## src/rtl/otter_pipe_ctrl.sv

```systemverilog
// ---------------------------------------------------------------------------
// otter_pipe_ctrl
//   Pipeline control sequencer for the 5-stage OTTER core. It takes the
//   hazard-unit outputs and produces per-stage register actions. It also
//   tracks multi-cycle data-memory waits with a timeout and keeps saturating
//   stall/flush performance counters.
//
// Parameters
//   DMEM_TIMEOUT : max consecutive DWAIT cycles before HALT (0 = never halt)
//   CNT_W        : width of the performance counters
//
// Ports
//   CLK, RST            : clock, synchronous active-high reset
//   LOAD_USE            : load-use hazard on the decode instruction
//   BR_TAKEN            : taken branch/jump resolved in EX
//   IMEM_READY          : fetch data valid this cycle
//   DMEM_REQ/DMEM_READY : MEM-stage data access and its completion
//   PC_EN ... MEM_WB_*  : per-stage enables and NOP-insert controls
//   HALTED              : core halted on a data-memory timeout
//   STALL_CNT/FLUSH_CNT : saturating stall-cycle / redirect counters
// ---------------------------------------------------------------------------
module otter_pipe_ctrl #(
    parameter int unsigned DMEM_TIMEOUT = 16,
    parameter int unsigned CNT_W        = 16
) (
    input  logic             CLK,
    input  logic             RST,
    input  logic             LOAD_USE,
    input  logic             BR_TAKEN,
    input  logic             IMEM_READY,
    input  logic             DMEM_REQ,
    input  logic             DMEM_READY,
    output logic             PC_EN,
    output logic             FE_DE_EN,
    output logic             FE_DE_FLUSH,
    output logic             DE_EX_EN,
    output logic             DE_EX_BUBBLE,
    output logic             EX_MEM_EN,
    output logic             MEM_WB_EN,
    output logic             MEM_WB_BUBBLE,
    output logic             HALTED,
    output logic [CNT_W-1:0] STALL_CNT,
    output logic [CNT_W-1:0] FLUSH_CNT
);

    // A zero-width timer is illegal, so a disabled timeout still gets one bit.
    localparam int unsigned TMR_W = (DMEM_TIMEOUT == 0) ? 1 : $clog2(DMEM_TIMEOUT + 1);

    typedef enum logic [1:0] {
        S_RUN   = 2'd0,
        S_DWAIT = 2'd1,
        S_HALT  = 2'd2
    } state_e;

    state_e             state_q, state_d;
    logic [TMR_W-1:0]   timer_q, timer_d;
    logic [CNT_W-1:0]   stall_q, flush_q;
    logic               stall_inc, flush_inc;
    logic               upstream;   // apply the redirect / load-use / fetch rules

    always_ff @(posedge CLK) begin
        if (RST) begin
            state_q <= S_RUN;
            timer_q <= '0;
            stall_q <= '0;
            flush_q <= '0;
        end else begin
            state_q <= state_d;
            timer_q <= timer_d;
            if (stall_inc && (stall_q != '1)) stall_q <= stall_q + 1'b1;
            if (flush_inc && (flush_q != '1)) flush_q <= flush_q + 1'b1;
        end
    end

    always_comb begin
        state_d       = state_q;
        timer_d       = timer_q;
        stall_inc     = 1'b0;
        flush_inc     = 1'b0;
        upstream      = 1'b0;
        PC_EN         = 1'b1;
        FE_DE_EN      = 1'b1;
        FE_DE_FLUSH   = 1'b0;
        DE_EX_EN      = 1'b1;
        DE_EX_BUBBLE  = 1'b0;
        EX_MEM_EN     = 1'b1;
        MEM_WB_EN     = 1'b1;
        MEM_WB_BUBBLE = 1'b0;
        HALTED        = 1'b0;

        case (state_q)
            S_RUN: begin
                if (DMEM_REQ && !DMEM_READY) begin
                    // Freeze everything up to EX_MEM. The held EX instruction
                    // re-presents any branch/hazard once memory completes.
                    PC_EN         = 1'b0;
                    FE_DE_EN      = 1'b0;
                    DE_EX_EN      = 1'b0;
                    EX_MEM_EN     = 1'b0;
                    MEM_WB_BUBBLE = 1'b1;
                    stall_inc     = 1'b1;
                    timer_d       = TMR_W'(1);
                    state_d       = S_DWAIT;
                end else begin
                    upstream = 1'b1;
                end
            end
            S_DWAIT: begin
                if (!DMEM_READY) begin
                    PC_EN         = 1'b0;
                    FE_DE_EN      = 1'b0;
                    DE_EX_EN      = 1'b0;
                    EX_MEM_EN     = 1'b0;
                    MEM_WB_BUBBLE = 1'b1;
                    stall_inc     = 1'b1;
                    if (timer_q != '1) timer_d = timer_q + 1'b1;
                    if ((DMEM_TIMEOUT != 0) && (timer_q == TMR_W'(DMEM_TIMEOUT)))
                        state_d = S_HALT;
                end else begin
                    // Data returns: MEM_WB takes real data, upstream acts as in RUN.
                    upstream = 1'b1;
                    timer_d  = '0;
                    state_d  = S_RUN;
                end
            end
            S_HALT: begin
                PC_EN     = 1'b0;
                FE_DE_EN  = 1'b0;
                DE_EX_EN  = 1'b0;
                EX_MEM_EN = 1'b0;
                MEM_WB_EN = 1'b0;
                HALTED    = 1'b1;
            end
            default: state_d = S_RUN;
        endcase

        // Redirect outranks load-use and fetch misses: decode/fetch are wrong-path.
        if (upstream) begin
            if (BR_TAKEN) begin
                FE_DE_FLUSH  = 1'b1;
                DE_EX_BUBBLE = 1'b1;
                flush_inc    = 1'b1;
            end else if (LOAD_USE) begin
                PC_EN        = 1'b0;
                FE_DE_EN     = 1'b0;
                DE_EX_BUBBLE = 1'b1;
                stall_inc    = 1'b1;
            end else if (!IMEM_READY) begin
                PC_EN        = 1'b0;
                FE_DE_FLUSH  = 1'b1;
                stall_inc    = 1'b1;
            end
        end

        // Reset drains NOPs through the whole pipe with the PC held.
        if (RST) begin
            state_d       = S_RUN;
            timer_d       = '0;
            stall_inc     = 1'b0;
            flush_inc     = 1'b0;
            PC_EN         = 1'b0;
            FE_DE_EN      = 1'b1;
            FE_DE_FLUSH   = 1'b1;
            DE_EX_EN      = 1'b1;
            DE_EX_BUBBLE  = 1'b1;
            EX_MEM_EN     = 1'b1;
            MEM_WB_EN     = 1'b1;
            MEM_WB_BUBBLE = 1'b1;
            HALTED        = 1'b0;
        end
    end

    assign STALL_CNT = stall_q;
    assign FLUSH_CNT = flush_q;

endmodule
```

## config.mk

```make
export PLATFORM = asap7
export DESIGN_NAME = otter_pipe_ctrl
export DESIGN_NICKNAME = d
export VERILOG_FILES = /design/src/rtl/otter_pipe_ctrl.sv
export SDC_FILE = /design/constraint.sdc
export NUM_CORES = 1
export LEC_CHECK = 0
export CORE_AREA = 1 1 9.1 9.3
export CORNER = TC
export DETAILED_ROUTE_END_ITERATION = 8
export DIE_AREA = 0 0 10.1 10.3
export DONT_BUFFER_PORTS = 1
export GPL_TIMING_DRIVEN = 1
export PLACE_DENSITY = 0.67
export REMOVE_ABC_BUFFERS = 1
export SLEW_MARGIN = 10
export SYNTH_ARGS = -nofsm -noshare
export SYNTH_HDL_FRONTEND = slang
export SYNTH_SLANG_ARGS = --single-unit
```

## constraint.sdc

```tcl
# times in ps, capacitances in fF
create_clock -name CLK -period 300 [get_ports CLK]
set_input_delay 75 -clock CLK [delete_from_list [all_inputs] [get_ports CLK]]
set_output_delay 75 -clock CLK [all_outputs]
set_load 5 [all_outputs]
```

## asap7_excerpts/config.mk

```make
# Some lines of asap7/config.mk
# A value set with ?= is a default, which the design's own settings replace.
export DONT_USE_CELLS          = *x1p*_ASAP7* *xp*_ASAP7*
export DONT_USE_CELLS          += SDF* ICG*
export MIN_ROUTING_LAYER       ?= M2
export MIN_CLK_ROUTING_LAYER   ?= M4
export MAX_ROUTING_LAYER       ?= M7
```

## asap7_excerpts/tech.lef

```lef
# Some lines of asap7/lef/asap7_tech_1x_201209.lef
LAYER M1
  TYPE ROUTING ;
  DIRECTION VERTICAL ;
  PITCH 0.036 ;
  WIDTH 0.018 ;
END M1
LAYER M2
  TYPE ROUTING ;
  DIRECTION HORIZONTAL ;
  WIDTH 0.018 ;
  PITCH 0.045 0.036 ;
END M2
LAYER M3
  TYPE ROUTING ;
  DIRECTION VERTICAL ;
  PITCH 0.036 ;
  WIDTH 0.018 ;
END M3
LAYER M4
  TYPE ROUTING ;
  DIRECTION HORIZONTAL ;
  PITCH 0.048 ;
  WIDTH 0.024 ;
END M4
LAYER M5
  TYPE ROUTING ;
  DIRECTION VERTICAL ;
  PITCH 0.048 ;
  WIDTH 0.024 ;
END M5
LAYER M6
  TYPE ROUTING ;
  DIRECTION HORIZONTAL ;
  PITCH 0.064 ;
  WIDTH 0.032 ;
END M6
LAYER M7
  TYPE ROUTING ;
  DIRECTION VERTICAL ;
  PITCH 0.064 ;
  WIDTH 0.032 ;
  TYPE ROUTING ;
  DIRECTION VERTICAL ;
END M7
# Some lines of asap7/lef/asap7sc7p5t_28_R_1x_220121a.lef
SITE asap7sc7p5t
  CLASS CORE ;
  SIZE 0.054 BY 0.270 ;
END asap7sc7p5t
```

## asap7_excerpts/setRC.tcl

```tcl
# Some lines of asap7/setRC.tcl
# Resistance in kohm and capacitance in fF, per um of wire. Final timing uses extracted values instead.
set_layer_rc -layer M2 -resistance 4.62311E-02 -capacitance 1.84542E-01
set_layer_rc -layer M3 -resistance 3.63251E-02 -capacitance 1.53955E-01
set_layer_rc -layer M4 -resistance 2.03083E-02 -capacitance 1.89434E-01
set_layer_rc -layer M5 -resistance 1.93005E-02 -capacitance 1.71593E-01
set_layer_rc -layer M6 -resistance 1.18619E-02 -capacitance 1.76146E-01
set_layer_rc -layer M7 -resistance 1.25311E-02 -capacitance 1.47030E-01
set_wire_rc -signal -resistance 3.23151E-02 -capacitance 1.73323E-01
set_wire_rc -clock -resistance 5.13971E-02 -capacitance 1.44549E-01
```

## asap7_excerpts/cells.lib

```liberty
/* Parts of the Liberty data used for synthesis and timing (excerpt, values as in the source).
   Cells: for some kinds of gate, the type with the most total area after synthesis (run 1). It also
   covers part of the worst setup path after layout (run 1). Delay tables are given for some arcs of
   that path, cut to the rows and columns near its slews and loads. Where several tables fit an
   arc's edges, the slowest sets its delay; tables that set no delay on this path are left out. All
   files have the units and conditions of the first. Everything else is left out. */
/* asap7/lib/NLDM/asap7sc7p5t_AO_RVT_TT_nldm_211120.lib.gz */
library (asap7sc7p5t_AO_RVT_TT_nldm_211120) {
  delay_model : table_lookup;
  capacitive_load_unit (1,ff);
  leakage_power_unit : "1pW";
  time_unit : "1ps";
  voltage_unit : "1V";
  nom_temperature : 25;
  nom_voltage : 0.7;
  operating_conditions (PVT_0P7V_25C) {
    process : 1;
    temperature : 25;
    voltage : 0.7;
  }
  cell (AO21x1_ASAP7_75t_R) {
    area : 0.08748;
    leakage_power () {
      value : 121.333;
    }
    pin (Y) {
      direction : output;
      function : "(A1 * A2) + (B)";
      max_capacitance : 46.08;
    }
    pin (A1) {
      direction : input;
      capacitance : 0.556025;
      rise_capacitance : 0.556025;
      fall_capacitance : 0.547479;
    }
    pin (A2) {
      direction : input;
      capacitance : 0.57002;
      rise_capacitance : 0.57002;
      fall_capacitance : 0.56961;
    }
    pin (B) {
      direction : input;
      capacitance : 0.570737;
      rise_capacitance : 0.56451;
      fall_capacitance : 0.570737;
    }
  }
}
/* asap7/lib/NLDM/asap7sc7p5t_INVBUF_RVT_TT_nldm_220122.lib.gz */
library (asap7sc7p5t_INVBUF_RVT_TT_nldm_211120) {
  lu_table_template (delay_template_7x7_x1) {
    variable_1 : input_net_transition;
    variable_2 : total_output_net_capacitance;
  }
  cell (INVx1_ASAP7_75t_R) {
    area : 0.04374;
    leakage_power () {
      value : 51.1588;
    }
    pin (Y) {
      direction : output;
      function : "!A";
      max_capacitance : 46.08;
      timing () {
        related_pin : "A";
        timing_sense : negative_unate;
        timing_type : combinational;
        cell_rise (delay_template_7x7_x1) {
          index_1 ("20, 40, 80");
          index_2 ("0.72, 1.44, 2.88");
          values ( \
            "11.5932, 15.2686, 21.1646", \
            "15.6899, 20.6986, 28.2361", \
            "21.0838, 28.1233, 38.7407" \
          );
        }
      }
    }
    pin (A) {
      direction : input;
      capacitance : 0.619928;
      rise_capacitance : 0.619928;
      fall_capacitance : 0.619647;
    }
  }
}
/* asap7/lib/NLDM/asap7sc7p5t_OA_RVT_TT_nldm_211120.lib.gz */
library (asap7sc7p5t_OA_RVT_TT_nldm_211120) {
  lu_table_template (delay_template_7x7_x1) {
    variable_1 : input_net_transition;
    variable_2 : total_output_net_capacitance;
  }
  cell (OA21x2_ASAP7_75t_R) {
    area : 0.10206;
    pin (Y) {
      direction : output;
      function : "(A1 * B) + (A2 * B)";
      max_capacitance : 92.16;
      timing () {
        related_pin : "B";
        timing_sense : positive_unate;
        timing_type : combinational;
        when : "(A1 * !A2)";
        cell_fall (delay_template_7x7_x1) {
          index_1 ("10, 20");
          index_2 ("1.44, 2.88");
          values ( \
            "18.7101, 21.695", \
            "22.3075, 25.2924" \
          );
        }
      }
    }
    pin (A1) {
      direction : input;
      capacitance : 0.554684;
      rise_capacitance : 0.547145;
      fall_capacitance : 0.554684;
    }
    pin (A2) {
      direction : input;
      capacitance : 0.584891;
      rise_capacitance : 0.583924;
      fall_capacitance : 0.584891;
    }
    pin (B) {
      direction : input;
      capacitance : 0.572654;
      rise_capacitance : 0.572654;
      fall_capacitance : 0.565111;
    }
  }
  cell (OAI21x1_ASAP7_75t_R) {
    area : 0.11664;
    pin (Y) {
      direction : output;
      function : "(!A1 * !A2) + (!B)";
      max_capacitance : 46.08;
      timing () {
        related_pin : "A2";
        timing_sense : negative_unate;
        timing_type : combinational;
        cell_fall (delay_template_7x7_x1) {
          index_1 ("20, 40");
          index_2 ("0.72, 1.44, 2.88");
          values ( \
            "11.1191, 13.4981, 17.8524", \
            "14.0621, 16.9359, 21.9755" \
          );
        }
      }
    }
    pin (A1) {
      direction : input;
      capacitance : 1.1124;
      rise_capacitance : 1.1124;
      fall_capacitance : 1.09705;
    }
    pin (A2) {
      direction : input;
      capacitance : 0.952497;
      rise_capacitance : 0.952497;
      fall_capacitance : 0.952422;
    }
    pin (B) {
      direction : input;
      capacitance : 1.25069;
      rise_capacitance : 1.24855;
      fall_capacitance : 1.25069;
    }
  }
}
/* asap7/lib/NLDM/asap7sc7p5t_SEQ_RVT_TT_nldm_220123.lib */
library (asap7sc7p5t_SEQ_RVT_TT_nldm_220123) {
  lu_table_template (delay_template_7x7) {
    variable_1 : input_net_transition;
    variable_2 : total_output_net_capacitance;
  }
  cell (DFFHQNx1_ASAP7_75t_R) {
    area : 0.2916;
    leakage_power () {
      value : 229.737;
    }
    pin (QN) {
      direction : output;
      function : "IQN";
      max_capacitance : 46.08;
      timing () {
        related_pin : "CLK";
        timing_sense : non_unate;
        timing_type : rising_edge;
        cell_fall (delay_template_7x7) {
          index_1 ("10, 20, 40");
          index_2 ("0.72, 1.44");
          values ( \
            "47.1353, 52.3665", \
            "50.4067, 55.6394", \
            "56.0443, 61.2689" \
          );
        }
      }
    }
    pin (CLK) {
      direction : input;
      capacitance : 0.474736;
      rise_capacitance : 0.474467;
      fall_capacitance : 0.474736;
    }
    pin (D) {
      direction : input;
      capacitance : 0.558822;
      rise_capacitance : 0.558822;
      fall_capacitance : 0.555706;
    }
    ff (IQN,IQNN) {
      clocked_on : "CLK";
      next_state : "!D";
    }
  }
}
/* asap7/lib/NLDM/asap7sc7p5t_SIMPLE_RVT_TT_nldm_211120.lib.gz */
library (asap7sc7p5t_SIMPLE_RVT_TT_nldm_211120) {
  lu_table_template (delay_template_7x7_x1) {
    variable_1 : input_net_transition;
    variable_2 : total_output_net_capacitance;
  }
  cell (AND2x2_ASAP7_75t_R) {
    area : 0.08748;
    pin (Y) {
      direction : output;
      function : "(A * B)";
      max_capacitance : 92.16;
      timing () {
        related_pin : "A";
        timing_sense : positive_unate;
        timing_type : combinational;
        cell_fall (delay_template_7x7_x1) {
          index_1 ("10, 20");
          index_2 ("1.44, 2.88");
          values ( \
            "21.725, 24.9537", \
            "25.4196, 28.5315" \
          );
        }
      }
    }
    pin (A) {
      direction : input;
      capacitance : 0.483326;
      rise_capacitance : 0.483326;
      fall_capacitance : 0.470103;
    }
    pin (B) {
      direction : input;
      capacitance : 0.526322;
      rise_capacitance : 0.526025;
      fall_capacitance : 0.526322;
    }
  }
  cell (AND3x1_ASAP7_75t_R) {
    area : 0.08748;
    leakage_power () {
      value : 100.76;
    }
    pin (Y) {
      direction : output;
      function : "(A * B * C)";
      max_capacitance : 46.08;
    }
    pin (A) {
      direction : input;
      capacitance : 0.589755;
      rise_capacitance : 0.589102;
      fall_capacitance : 0.589755;
    }
    pin (B) {
      direction : input;
      capacitance : 0.553015;
      rise_capacitance : 0.553015;
      fall_capacitance : 0.541101;
    }
    pin (C) {
      direction : input;
      capacitance : 0.55229;
      rise_capacitance : 0.55229;
      fall_capacitance : 0.539277;
    }
  }
  cell (NOR2x1_ASAP7_75t_R) {
    area : 0.08748;
    leakage_power () {
      value : 82.0628;
    }
    pin (Y) {
      direction : output;
      function : "(!A * !B)";
      max_capacitance : 46.08;
    }
    pin (A) {
      direction : input;
      capacitance : 1.00136;
      rise_capacitance : 0.963743;
      fall_capacitance : 1.00136;
    }
    pin (B) {
      direction : input;
      capacitance : 1.01718;
      rise_capacitance : 1.01718;
      fall_capacitance : 1.01471;
    }
  }
  cell (OR3x2_ASAP7_75t_R) {
    area : 0.10206;
    pin (Y) {
      direction : output;
      function : "(A) + (B) + (C)";
      max_capacitance : 92.16;
      timing () {
        related_pin : "A";
        timing_sense : positive_unate;
        timing_type : combinational;
        cell_fall (delay_template_7x7_x1) {
          index_1 ("5, 10");
          index_2 ("2.88, 5.76, 11.52");
          values ( \
            "36.8597, 43.4766, 54.4898", \
            "37.9103, 44.5326, 55.5677" \
          );
        }
      }
    }
    pin (A) {
      direction : input;
      capacitance : 0.59146;
      rise_capacitance : 0.59146;
      fall_capacitance : 0.590717;
    }
    pin (B) {
      direction : input;
      capacitance : 0.551112;
      rise_capacitance : 0.539741;
      fall_capacitance : 0.551112;
    }
    pin (C) {
      direction : input;
      capacitance : 0.58047;
      rise_capacitance : 0.568895;
      fall_capacitance : 0.58047;
    }
  }
}
```

---- Word-level counts from Yosys, hierarchy flattened ----
Cells that the tools add are included.
cells by class
  add/subtract/negate cells ............... 3
  reduce and logical (&&, ||, !) cells .... 8
  mux-type cells .......................... 47
  bitwise operators ....................... 1
  equal/unequal tests ..................... 9
operators by type and width
  operator                                       count
  2-to-1 mux 1 bit                               36
  adder 16 x 1 -> 16 bit, second input constant  2
  != test 16 bit, second input constant          2
  2-to-1 mux 5 bit                               3
  case mux 5 bit (2 select lines)                1
  2-to-1 mux 2 bit                               3
  != test 3 bit, second input constant           2
  case mux 2 bit (3 select lines)                1
  AND reduction 3 bit                            2
  adder 5 x 1 -> 5 bit, second input constant    1
  == test 5 bit, second input constant           1
  != test 5 bit, second input constant           1
  case mux 1 bit (2 select lines)                2
  logical AND 1 bit                              3
  case mux 1 bit (3 select lines)                1
  == test 2 x 1 -> 1 bit, second input constant  1
  == test 2 bit, second input constant           1
  logical NOT 2 bit                              1
  != test 2 bit, second input constant           1
  nonzero test 2 bit                             1
  logical NOT 1 bit                              1
  NOT 1 bit                                      1
word-level totals
  flip-flop bits (word level) ............. 39
  input bits .............................. 7
  output and inout port bits .............. 41

---- Depth between registers and ports, before layout ----
Gate-level depths: netlist (run 1).
  word-level depth ........................ 10
  depth in mapped cells ................... 7

---- Worst setup path before layout (run 1) ----
No wires, ideal clock.
  path type ............................... register -> output
  from .................................... register state_q[0]
  to ...................................... output EX_MEM_EN
  buffers on the path ..................... 2
  arrival ................................. 258.7 ps
  cell stages (with the launch flop) ...... 7
  required time ........................... 225.0 ps
  slack ................................... -33.7 ps
  path through ............................ DFFHQNx1 -> INVx1 -> OAI21x1 -> BUFx6f -> AND2x2 -> OR3x1 -> BUFx2
on the way
  longest elaborated chain between the ends .. 3
  elaborated cells on any way between the ends .. 5
  classes of those cells .................. eq/ne: 2; mux: 2; reduce/logical: 1
RTL lines
  what                                         line  text
  from (decl)                                  55    state_e state_q, state_d;
  from (signal assigned)                       68    state_q <= state_d;
  == test 2 bit, or another cell as far along  --
  case mux 1 bit (3 select lines) *            --
  2-to-1 mux 1 bit *                           --
  to (decl)                                    38    output logic EX_MEM_EN,
Mark *: on every way between the ends. The rest lies on a longest branch, timed or not.

---- Worst setup path in the final report (run 1) ----
  from .................................... register state_q[0]
  to ...................................... output FE_DE_EN
on the way
  longest elaborated chain between the ends .. 6
  elaborated cells on any way between the ends .. 9
  classes of those cells .................. eq/ne: 2; mux: 6; reduce/logical: 1
RTL lines
  what                                         line  text
  == test 2 bit, or another cell as far along  91    case (state_q)
  case mux 1 bit (3 select lines)              91
  2-to-1 mux 1 bit                             143   end else if (LOAD_USE) begin
  2-to-1 mux 1 bit                             139   if (BR_TAKEN) begin
  2-to-1 mux 1 bit *                           138   if (upstream) begin
  2-to-1 mux 1 bit *                           156   if (RST) begin
  to (decl)                                    34    output logic FE_DE_EN,
Marked as above.

---- Cells and area after synthesis (run 1), for the excerpt's cell types ----
cells by type
  cell                           count  area of all instances (um^2)
  DFFHQNx1                       39     11.372
  AO21x1                         26     2.274
  INVx1                          47     2.056
  AND3x1                         21     1.837
  NOR2x1                         19     1.662
  OA21x2                         12     1.225
  OAI21x1                        6      0.700
  AND2x2                         2      0.175
  types not in the excerpt (21)  96     10.614
  total                          268    31.916

---- Cell delays on the worst setup path of the routed design (run 1) ----
Loads are pin plus wire capacitance. Wire resistance can move a delay away from a plain table lookup.
start of the path
  path type ............................... register -> output
  clock arrival at the launching flip-flop .. 51.6 ps
arcs
  cell      timing arc  transitions   wire delay to the input (ps)  slew at the input (ps)  fanout  load capacitance (fF)  cell delay (ps)
  DFFHQNx1  CLK -> QN   rise -> fall  0.0                           33.1                    2       1.36                   58.7
  INVx1     A -> Y      fall -> rise  0.1                           24.2                    2       1.68                   17.4
  OAI21x1   A2 -> Y     rise -> fall  0.1                           20.9                    2       1.77                   14.6
  AND2x2    A -> Y      fall -> fall  0.1                           18.3                    3       2.20                   26.4
  OA21x2    B -> Y      fall -> fall  0.1                           12.8                    1       0.88                   18.5
  OR3x2     A -> Y      fall -> fall  0.1                           9.3                     1       5.52                   43.3
at the end point
  arrival ................................. 232.0 ps
  required time ........................... 225.0 ps
  slack ................................... -7.0 ps

==> metrics.md, run 1 <==
| Metric | Value |
|---|---|
| Status | `finished, violations left` |
| Failing checks | `setup timing` |
| M4 routed wirelength | `around 57 um` |
| DRC errors left | `0` |
| Yosys reg bits | `39` |
| Most numerous cell in the Yosys netlist | `INVx1` |
| Top cells by count, synth | `INVx1, DFFHQNx1, AO21x1` |
| Maximum clock rate | `3.26 GHz` |
| Placed cell count | `roughly 340` |
| Hold Path Class | `input port to flop` |
| Crit end category | `output port` |
| Pins Over Slew Limit | `0` |
| Crit path required time | `approximately 230 ps` |
| Port buffer count | `0` |
| Fin util | `0.557` |
| Ant. Diodes | `0` |
| RePlAce Congestion | `around 0.54` |
| Number of CTS-inserted buffers | `5` |
| Initial core utilization | `0.490` |
| Largest net degree at the start of global routing | `23` |
| RR Endpoint | `STALL_CNT[14]` |
| Initial DRC count | `59` |
| Dpl ws | `about 22 ps` |
| R2r startpoint | `STALL_CNT[4]` |
| Avg Vias per Cell | `just under 7` |
| Total core area | `65.2 um^2` |
| CTS tree | `done` |
| Min Hold Slack | `about 9.1 ps` |
| Crit path launch | `state_q[0]` |
| M3 WL post-DR | `301 um` |
| Startpoint Class | `flop` |
| Grt ovf | `0` |
| Cell with the biggest individual delay on the critical path | `DFFHQNx1` |
| Register-to-Register Path Depth | `5` |
| Setup ws final | `-6.98 ps` |
| Worst Path Max Fanout | `3` |
| Syn. warnings | `1` |
| Reg clk slew, reported paths | `roughly 36 ps` |
| Hold path depth | `1` |
| Hold Fails Final Rpt | `0` |
| Slew @ Worst Pin | `102 ps` |
| Vias in the first global route | `2291` |
| Distinct cells, synth | `29` |
| Area leader, netlist | `DFFHQNx1` |
| Top FF cell, synth | `DFFHQNx1` |
| Power Density | `around 7500 nW/um^2` |
| Synth async-reset ratio | `0` |
| Die Wd | `just over 10 um` |
| Die height | `around 10 um` |
| HPWL after detailed placement | `between 400 and 500 um` |
| Headroom to the max-slew limit | `0.682` |
| Max-cap violations | `0` |
| Pre-Repair DR Iteration Count | `3` |
| Final setup skew | `between 5 and 6 ps` |
| Leak Pwr | `between 30 and 40 nW` |
| Final setup fails | `3` |
| Mapped cell area | `approximately 32 um^2` |
| CTS sink count | `39` |
| Fin cells | `about 350` |
| M2 wire length | `about 230 um` |
| Antenna-violating nets left | `0` |
| Classification of the worst setup path | `flop to output port` |
| Filler instances | `between 300 and 400` |
| Post-Route WL | `about 620 um` |
| Crit path DAT | `232 ps` |
| Share of cells above drive strength 1 | `0.265` |
| RSZ-0062 raised after global routing | `yes` |
| Dominant cells by area after synthesis | `DFFHQNx1, AO21x1, INVx1, AND3x1, NOR2x1` |
| Min cycle time layout | `between 300 and 400 ps` |
| Crit path to | `FE_DE_EN` |
| Row Count | `30` |
| WL per Instance | `1.75 um` |
| Max incr delay on CP | `~59 ps` |
| Ports | `48` |
| Flop2flop setup slack | `21 ps` |
| CTS Buffer Depth | `2` |
| Crit share post-route | `1.02` |
| Area grow syn2layout | `13.8%` |
| DR vias | `~2400` |
| Root buffer cell | `BUFx2` |
| Post-synth top area share | `0.356` |
| Peak VDD IR | `roughly 2000 uV` |
| First-pass GRT wire length | `slightly above 1000 um` |
| Crit-path cells | `INVx1 -> OAI21x1 -> AND2x2 -> OA21x2 -> OR3x2` |
| Total GRT Usage | `0.0744` |
| Skew-Pair Late Insertion Delay | `about 54 ps` |
| Die Footprint | `about 100 um^2` |
| Sequential area share after synthesis | `0.356` |
| H-tree depth | `2` |
| Cells after synthesis | `about 270` |
| Fin nets | `301` |
| Avg Synthesized Cell Area | `between 0.1 and 0.15 um^2` |
| CTS Hold Bufs | `0` |
==> through the flow <==
stage                     cell area, um^2  total power [mW]  setup TNS (ps)
after floorplan                      31.0             0.186            -627
after global placement               35.1             0.193               0
after detailed placement             35.1             0.193               0
after CTS                            36.3             0.276           -23.9
after global routing                 36.3             0.281           -61.4
final                                36.3             0.274           -15.8
==> worst min path at each step <==
stage | from | end | slack [ps]
2_1_floorplan | STALL_CNT[15] | STALL_CNT[15] | 53
3_3_place_gp | STALL_CNT[15] | STALL_CNT[15] | 55
3_5_place_dp | STALL_CNT[15] | STALL_CNT[15] | 55
4_1_cts | RST | STALL_CNT[7] | 8
5_1_grt | RST | STALL_CNT[9] | 7
6_report | RST | STALL_CNT[7] | 9
==> kinds of logic (layout without fill, tap and decap cells) <==
group                     count (synthesis)  in the layout  synth area share
buffers and inverters                    58             84            0.0927
and+or+nand+nor                         101            101             0.300
xor gates and xnor gates                  1              1           0.00503
DFF                                      39             39             0.356
AOI/OAI and AO/OA                        69             69             0.246
==> state kept, by name, indices dropped and copies added (netlist names) <==
name,cells
STALL_CNT,16
timer_q,5
FLUSH_CNT,16
state_q,2
==> routing by layer <==
| layer | global-route usage | part of all wire |
|---|---|---|
| M6 | 0 | 0 |
| M4 | 0.0330 | 0.092 |
| M2 | 0.155 | 0.37 |
| M3 | 0.151 | 0.49 |
| M7 | 0 | 0 |
| M5 | 0.0230 | 0.048 |
==> repair_timing <==
action,4_1_cts,5_1_grt
setup buffers,5,0
pin swaps,4,3
endpoints found under the setup margin,9,9
resized for setup,4,2
==> power breakdown <==
part           switching [mW]  internal (mW)
combinational          0.0191         0.0115
clock                  0.0496         0.0370
sequential            0.00163          0.155
==> worst max-delay path, delay by kind of cell (launching register included) <==
kind	cells	cell delay, ps
buf+inv	1	17
compound gates	2	33
simple gates	2	70
flops	1	59
==> layout by cell type (no fill, tap or decap), drive strengths merged <==
| master | instances |
|---|---|
| AO32 | 2 |
| OAI21 | 6 |
| AO21 | 27 |
| AND2 | 2 |
| BUF | 37 |
| DFFHQN | 39 |
| OR5 | 4 |
| AOI211 | 9 |
| INV | 47 |
| AO211 | 1 |
| OR4 | 9 |
| AND3 | 21 |
| AO221 | 1 |
| AOI221 | 1 |
| XNOR2 | 1 |
| NOR2 | 19 |
| OA211 | 7 |
| NAND3 | 3 |
| OA21 | 12 |
| OR3 | 13 |
| AND4 | 5 |
| NOR3 | 1 |
| NAND2 | 9 |
| OR2 | 11 |
| AOI21 | 3 |
| AND5 | 4 |
==> cell type report <==
cell class	instances	area [um^2]	share of cell area
Tap cell	60	1.75	0.0482
Inverter	47	2.07	0.0570
Sequential cell	39	11.4	0.313
Multi-Input combinational cell	171	17.6	0.486
Clock buffer	7	0.685	0.0189
Timing Repair Buffer	30	2.80	0.0770
Note: power is estimated with default switching activity, not from simulation.
==> run 2, diff against run 1 <==
CORE_AREA = 0.8 0.8 8.2 8.4   (was 1 1 9.1 9.3)
CTS_CLUSTER_DIAMETER = 15   (was not set)
DIE_AREA = 0 0 9 9.2   (was 0 0 10.1 10.3)
PLACE_DENSITY = 0.77   (was 0.67)
==> run 2 against run 1 <==
Compared with the run above:
- combinational power increased by 5%
- largest power group unchanged
- die area shrank 20%
- fmax fell by 1.0%
- sequential power about the same
- clock power rose by 4.4%
- non-clock buffer count grew 3
- the run still ends with setup timing unresolved
- power is 1.9% higher
- critical path type unchanged
- setup slack worse by 3.2 ps
==> metrics.md, run 2 (synthesized netlist as in run 1, its figures left out) <==
| Metric | Value |
|---|---|
| Cell with the biggest individual delay on the critical path | `DFFHQNx1` |
| Worst Path Max Fanout | `3` |
| Number of CTS-inserted buffers | `5` |
| Headroom to the max-slew limit | `0.672` |
| RePlAce Congestion | `~0.58` |
| First-pass GRT wire length | `976 um` |
| HPWL after detailed placement | `about 440 um` |
| H-tree depth | `2` |
| Total GRT Usage | `0.0910` |
| Final setup fails | `4` |
| Crit path to | `FE_DE_EN` |
| Hold Path Class | `input port to flop` |
| Crit share post-route | `1.03` |
| Maximum clock rate | `around 3.2 GHz` |
| Fin nets | `~300` |
| Min cycle time layout | `310 ps` |
| Startpoint Class | `flop` |
| CP Buf/Inv Count | `1` |
| Crit path launch | `state_q[0]` |
| Ports | `48` |
| Crit end category | `output port` |
| Classification of the worst setup path | `flop to output port` |
| Failing checks | `setup timing` |
| Die height | `between 9 and 10 um` |
| CTS sink count | `39` |
| Initial core utilization | `0.575` |
| Power Density | `about 7600 nW/um^2` |
| Max-cap violations | `0` |
| Share of cells above drive strength 1 | `0.279` |
| DRC errors left | `0` |
| Ant. Diodes | `0` |
| Die Wd | `approximately 9 um` |
| Min Hold Slack | `roughly 5.7 ps` |
| Antenna-violating nets left | `0` |
| CTS tree | `done` |
| RSZ-0062 raised after global routing | `yes` |
| DR vias | `between 2000 and 2500` |
| Most common cell after layout, fill and taps aside | `INVx1` |
| Status | `finished, violations left` |
| Crit-path cells | `INVx2 -> OAI21x1 -> AND2x2 -> OA21x2 -> OR3x2` |
| Pre-Repair DR Iteration Count | `4` |
| CP Depth | `5` |
| Pins Over Slew Limit | `0` |
| Largest net degree at the start of global routing | `22` |
| Peak VDD IR | `about 2000 uV` |
| Area grow syn2layout | `14.6%` |
| Die Footprint | `between 80 and 90 um^2` |
| Skew-Pair Late Insertion Delay | `~55 ps` |
| Post-Route WL | `around 600 um` |
| Leak Pwr | `~34 nW` |
| CP delay by family, top | `simple AND/OR/NAND/NOR gates` |
| Row Count | `28` |
| WL per Instance | `between 1.5 and 2 um` |
| Final setup skew | `between 6 and 7 ps` |
| Reg clk slew, reported paths | `between 30 and 40 ps` |
| Initial DRC count | `24` |
| Setup ws final | `-10.2 ps` |
| Overall Power | `about 280 uW` |
| Port buffer count | `0` |
| Max incr delay on CP | `approximately 63 ps` |
| Vias in the first global route | `between 2000 and 2500` |
| Crit path required time | `approximately 230 ps` |
| Most frequent cells in the layout | `INVx1, DFFHQNx1, BUFx3, AO21x1, AND3x1` |
| Avg Vias per Cell | `around 7.0` |
| R2r startpoint | `STALL_CNT[3]` |
| Hold Fails Final Rpt | `0` |
| Grt ovf | `0` |
| Crit path DAT | `approximately 240 ps` |
| Register-to-Register Path Depth | `5` |
| Slew @ Worst Pin | `105 ps` |
| RR Endpoint | `STALL_CNT[14]` |
| Root buffer cell | `BUFx2` |
| Total core area | `between 50 and 60 um^2` |
| Filler instances | `roughly 300` |
| CTS Buffer Depth | `2` |
| Flop2flop setup slack | `between 6 and 7 ps` |
==> run 2: report_power, final <==
part           internal (mW)  switching, mW
logic                 0.0127         0.0195
clock network         0.0383         0.0522
registers              0.155        0.00164
total                  0.206         0.0733
==> run 2: worst register-to-register path: stages (launching register included) <==
cell	delay, ps
DFFHQNx1	65
OR5x2	73
OR4x1	51
AOI211x1	31
AND5x1	46
AO21x2	18
==> run 2: routing by layer <==
layer | up-vias | routed length (um) | track usage
M1 | 987 | - | -
M2 | 1312 | 217 | 0.195
M3 | 158 | 285 | 0.177
M4 | 38 | 66 | 0.0363
M5 | 0 | 35 | 0.0365
M6 | 0 | 0 | 0
M7 | - | 0 | 0
==> run 2: cell type report <==
class	instances	area [um^2]	area share
Timing Repair Buffer	33	3.06	0.0837
Tap cell	56	1.63	0.0447
Inverter	47	2.07	0.0566
Clock buffer	7	0.685	0.0187
Clock inverter	1	0.0729	0.00199
Multi-Input combinational cell	171	17.7	0.483
Sequential cell	39	11.4	0.311
==> run 2: per-stage QoR <==
| stage | instance area (um^2) | util | setup WS [ps] | setup TNS (ps) | std cells |
|---|---|---|---|---|---|
| after global routing | 36.6 | 0.659 | -21.6 | -88.9 | 354 |
| after detailed placement | 35.0 | 0.630 | 10.9 | 0 | 339 |
| after global placement | 35.0 | 0.630 | 14.3 | 0 | 339 |
| after floorplan | 31.0 | - | -48.5 | -627 | 257 |
| final | 36.6 | 0.659 | -10.2 | -21.4 | 354 |
| after CTS | 35.9 | 0.647 | -10.8 | -40.1 | 348 |
==> run 2: worst min path at each step <==
stage | slack [ps] | startpoint | to | depth (start not counted)
6_report | 6 | RST | STALL_CNT[5] | 1
3_5_place_dp | 55 | STALL_CNT[15] | STALL_CNT[15] | 1
4_1_cts | 6 | RST | STALL_CNT[5] | 1
3_3_place_gp | 54 | STALL_CNT[15] | STALL_CNT[15] | 1
2_1_floorplan | 53 | STALL_CNT[15] | STALL_CNT[15] | 1
5_1_grt | 1 | RST | STALL_CNT[5] | 1
==> run 2: what timing repair did <==
item / CTS / global route
resized for setup: 5 / 4
hold buffers: 0 / 0
pin swaps: 4 / 5
endpoints found under the setup margin: 4 / 10
hold endpoints to repair: 0 / 0
setup buffers: 1 / 6
==> run 3, diff against run 2 <==
CORE_AREA = 1 1 8.4 8.6   (was 0.8 0.8 8.2 8.4)
DIE_AREA = 0 0 9.4 9.6   (was 0 0 9 9.2)
==> run 3 against run 2 <==
Compared with the run above:
- the flow still finishes with violations (setup timing)
- final cell count fell by 1.1%
- first-iteration DRC count rose by 88%
- design area fell by 0.76%
- fmax rose by 0.61%
- hold slack improved by 1.4 ps
- clock-buffer cell count did not move
- global-route usage fell by 0.56 points
- combinational power fell by 1%
- die area rose by 9.0%
- routed wire length fell by 1.8%
- non-clock buffer count fell by 2
- sequential power barely moved
- critical path type unchanged
- critical endpoint unchanged
==> metrics.md, run 3 (synthesized netlist as in run 1, its figures left out) <==
| Metric | Value |
|---|---|
| Status | `finished, violations left` |
| Failing checks | `setup timing` |
| Reg clk slew, reported paths | `38 ps` |
| Startpoint Class | `flop` |
| Crit-path cells | `INVx1 -> OAI21x1 -> AND2x2 -> OA21x2 -> OR3x2` |
| Port buffer count | `0` |
| Cell with the biggest individual delay on the critical path | `DFFHQNx1` |
| Hold Path Class | `input port to flop` |
| Post-Route WL | `593 um` |
| Most common cell after layout, fill and taps aside | `INVx1` |
| Power Density | `7630 nW/um^2` |
| Crit end category | `output port` |
| Antenna-violating nets left | `0` |
| Switch Pwr | `approximately 70 uW` |
| Switching share of power | `0.258` |
| Peak VDD IR | `2190 uV` |
| Crit path DAT | `approximately 230 ps` |
| Setup ws final | `-8.31 ps` |
| Crit path to | `FE_DE_EN` |
| Number of CTS-inserted buffers | `5` |
| Crit path launch | `state_q[0]` |
| Top sig layer | `M5` |
| RePlAce Congestion | `approximately 0.53` |
| Final setup fails | `3` |
| Crit share post-route | `1.03` |
| Skew-Pair Late Insertion Delay | `between 50 and 60 ps` |
| Min cycle time layout | `around 310 ps` |
| M3 WL post-DR | `between 200 and 300 um` |
| RSZ-0062 raised after global routing | `yes` |
| Worst Path Max Fanout | `3` |
| Max-cap violations | `0` |
| Die Wd | `~9.4 um` |
| WL per Instance | `1.69 um` |
| Ports | `48` |
| Crit path required time | `approximately 230 ps` |
| R2r startpoint | `state_q[0]` |
| CP delay by family, top | `simple AND/OR/NAND/NOR gates` |
| M4 routed wirelength | `around 64 um` |
| Max incr delay on CP | `approximately 60 ps` |
| Min Hold Slack | `about 7 ps` |
| Hold path depth | `1` |
| M2 wire length | `roughly 220 um` |
| Initial DRC count | `45` |
| H-tree depth | `2` |
| Share of cells above drive strength 1 | `0.264` |
| Int Power | `roughly 200 uW` |
| Clk pwr share | `0.321` |
| DRC errors left | `0` |
| Vias in the first global route | `about 2200` |
| Ant. Diodes | `0` |
| Leak Pwr | `approximately 33 nW` |
| Fin nets | `between 300 and 400` |
| Row Count | `27` |
| Area grow syn2layout | `13.7%` |
| Register-to-Register Path Depth | `7` |
| CP Depth | `5` |
| Die height | `9.60 um` |
| Pre-Repair DR Iteration Count | `4` |
| Slew @ Worst Pin | `about 110 ps` |
| Classification of the worst setup path | `flop to output port` |
| Total core area | `around 54 um^2` |
| CTS sink count | `39` |
| Final setup skew | `6.33 ps` |
| CP Buf/Inv Count | `1` |
| Maximum clock rate | `approximately 3.2 GHz` |
| RR Endpoint | `STALL_CNT[3]` |
| Share of power burned in registers | `0.565` |
| Largest net degree at the start of global routing | `22` |
| Die Footprint | `between 90 and 100 um^2` |
| HPWL after detailed placement | `approximately 460 um` |
| Filler instances | `just over 300` |
| Setup tns final | `-16.5 ps` |
| Pins Over Slew Limit | `0` |
| Combinational group share of total power | `0.114` |
| Headroom to the max-slew limit | `0.667` |
| Root buffer cell | `BUFx2` |
| First-pass GRT wire length | `~1000 um` |
| Grt ovf | `0` |
| Hold Fails Final Rpt | `0` |
| Avg Vias per Cell | `approximately 7.0` |
| DR vias | `between 2000 and 2500` |
| CTS tree | `done` |
| Fin util | `0.678` |
| Initial core utilization | `0.596` |
| CTS Buffer Depth | `2` |
| Flop2flop setup slack | `between 15 and 20 ps` |
| Most frequent cells in the layout | `INVx1, DFFHQNx1, BUFx3, AO21x1, AND3x1` |
| Total GRT Usage | `0.0854` |
run 3: cell types whose count changed in the layout (fill, tap and decap cells not counted):
cell,before,now
DFFHQNx1,38,39
INVx2,1,0
INVx1,46,47
BUFx3,30,28
DFFHQNx2,1,0
OR5x1,3,4
OR5x2,1,0
run 3: timing repair:
action                     CTS  global route
setup buffers                4             2
setup endpoints to repair    4             7
pin swaps                    4             1
hold buffers                 0             0
resized for setup            5             1
run 3: worst min path at each step:
stage	from	endpoint
after detailed placement	FLUSH_CNT[15]	FLUSH_CNT[15]
after floorplan	STALL_CNT[15]	STALL_CNT[15]
after global placement	FLUSH_CNT[15]	FLUSH_CNT[15]
after CTS	RST	STALL_CNT[5]
final	RST	STALL_CNT[5]
after global routing	RST	STALL_CNT[5]
run 3: power by group through the flow:
stage / sequential [mW] / clock [mW] / combinational [mW]
after global placement: 0.163 / 0 / 0.0297
after global routing: 0.157 / 0.0933 / 0.0329
final: 0.156 / 0.0888 / 0.0317
after detailed placement: 0.163 / 0 / 0.0298
after CTS: 0.156 / 0.0896 / 0.0311
after floorplan: 0.164 / 0 / 0.0226
run 3: cell type report:
cell class | count | area, um^2 | share of cell area
clock buffers | 7 | 0.685 | 0.0189
clock inverters | 1 | 0.0729 | 0.00201
inverters | 47 | 2.06 | 0.0566
multi-input cells | 171 | 17.6 | 0.486
flip-flops and latches | 39 | 11.4 | 0.313
well taps | 54 | 1.57 | 0.0434
repair buffers | 31 | 2.89 | 0.0796
run 3: per-layer routing:
metal,global-route usage,vias up
M1,-,983
M7,0,-
M4,0.0392,36
M2,0.176,1302
M5,0.0302,0
M3,0.171,143
M6,0,0
run 3: worst register-to-register path: stages (launching register included):
cell and delay (ps):
DFFHQNx1 61, INVx1 15, OAI21x1 18, BUFx6f 19, BUFx3 27, AO221x1 65, OR4x1 36, AND3x1 26
run 3: metrics by stage:
step,cell area (um^2),setup WS [ps],total power [mW],instances
2_1_floorplan,31.0,-48.5,0.186,257
3_3_place_gp,34.9,25.6,0.193,336
3_5_place_dp,34.9,22.2,0.193,336
4_1_cts,36.1,-10.3,0.277,348
5_1_grt,36.3,-19.2,0.283,350
6_report,36.3,-8.31,0.277,350
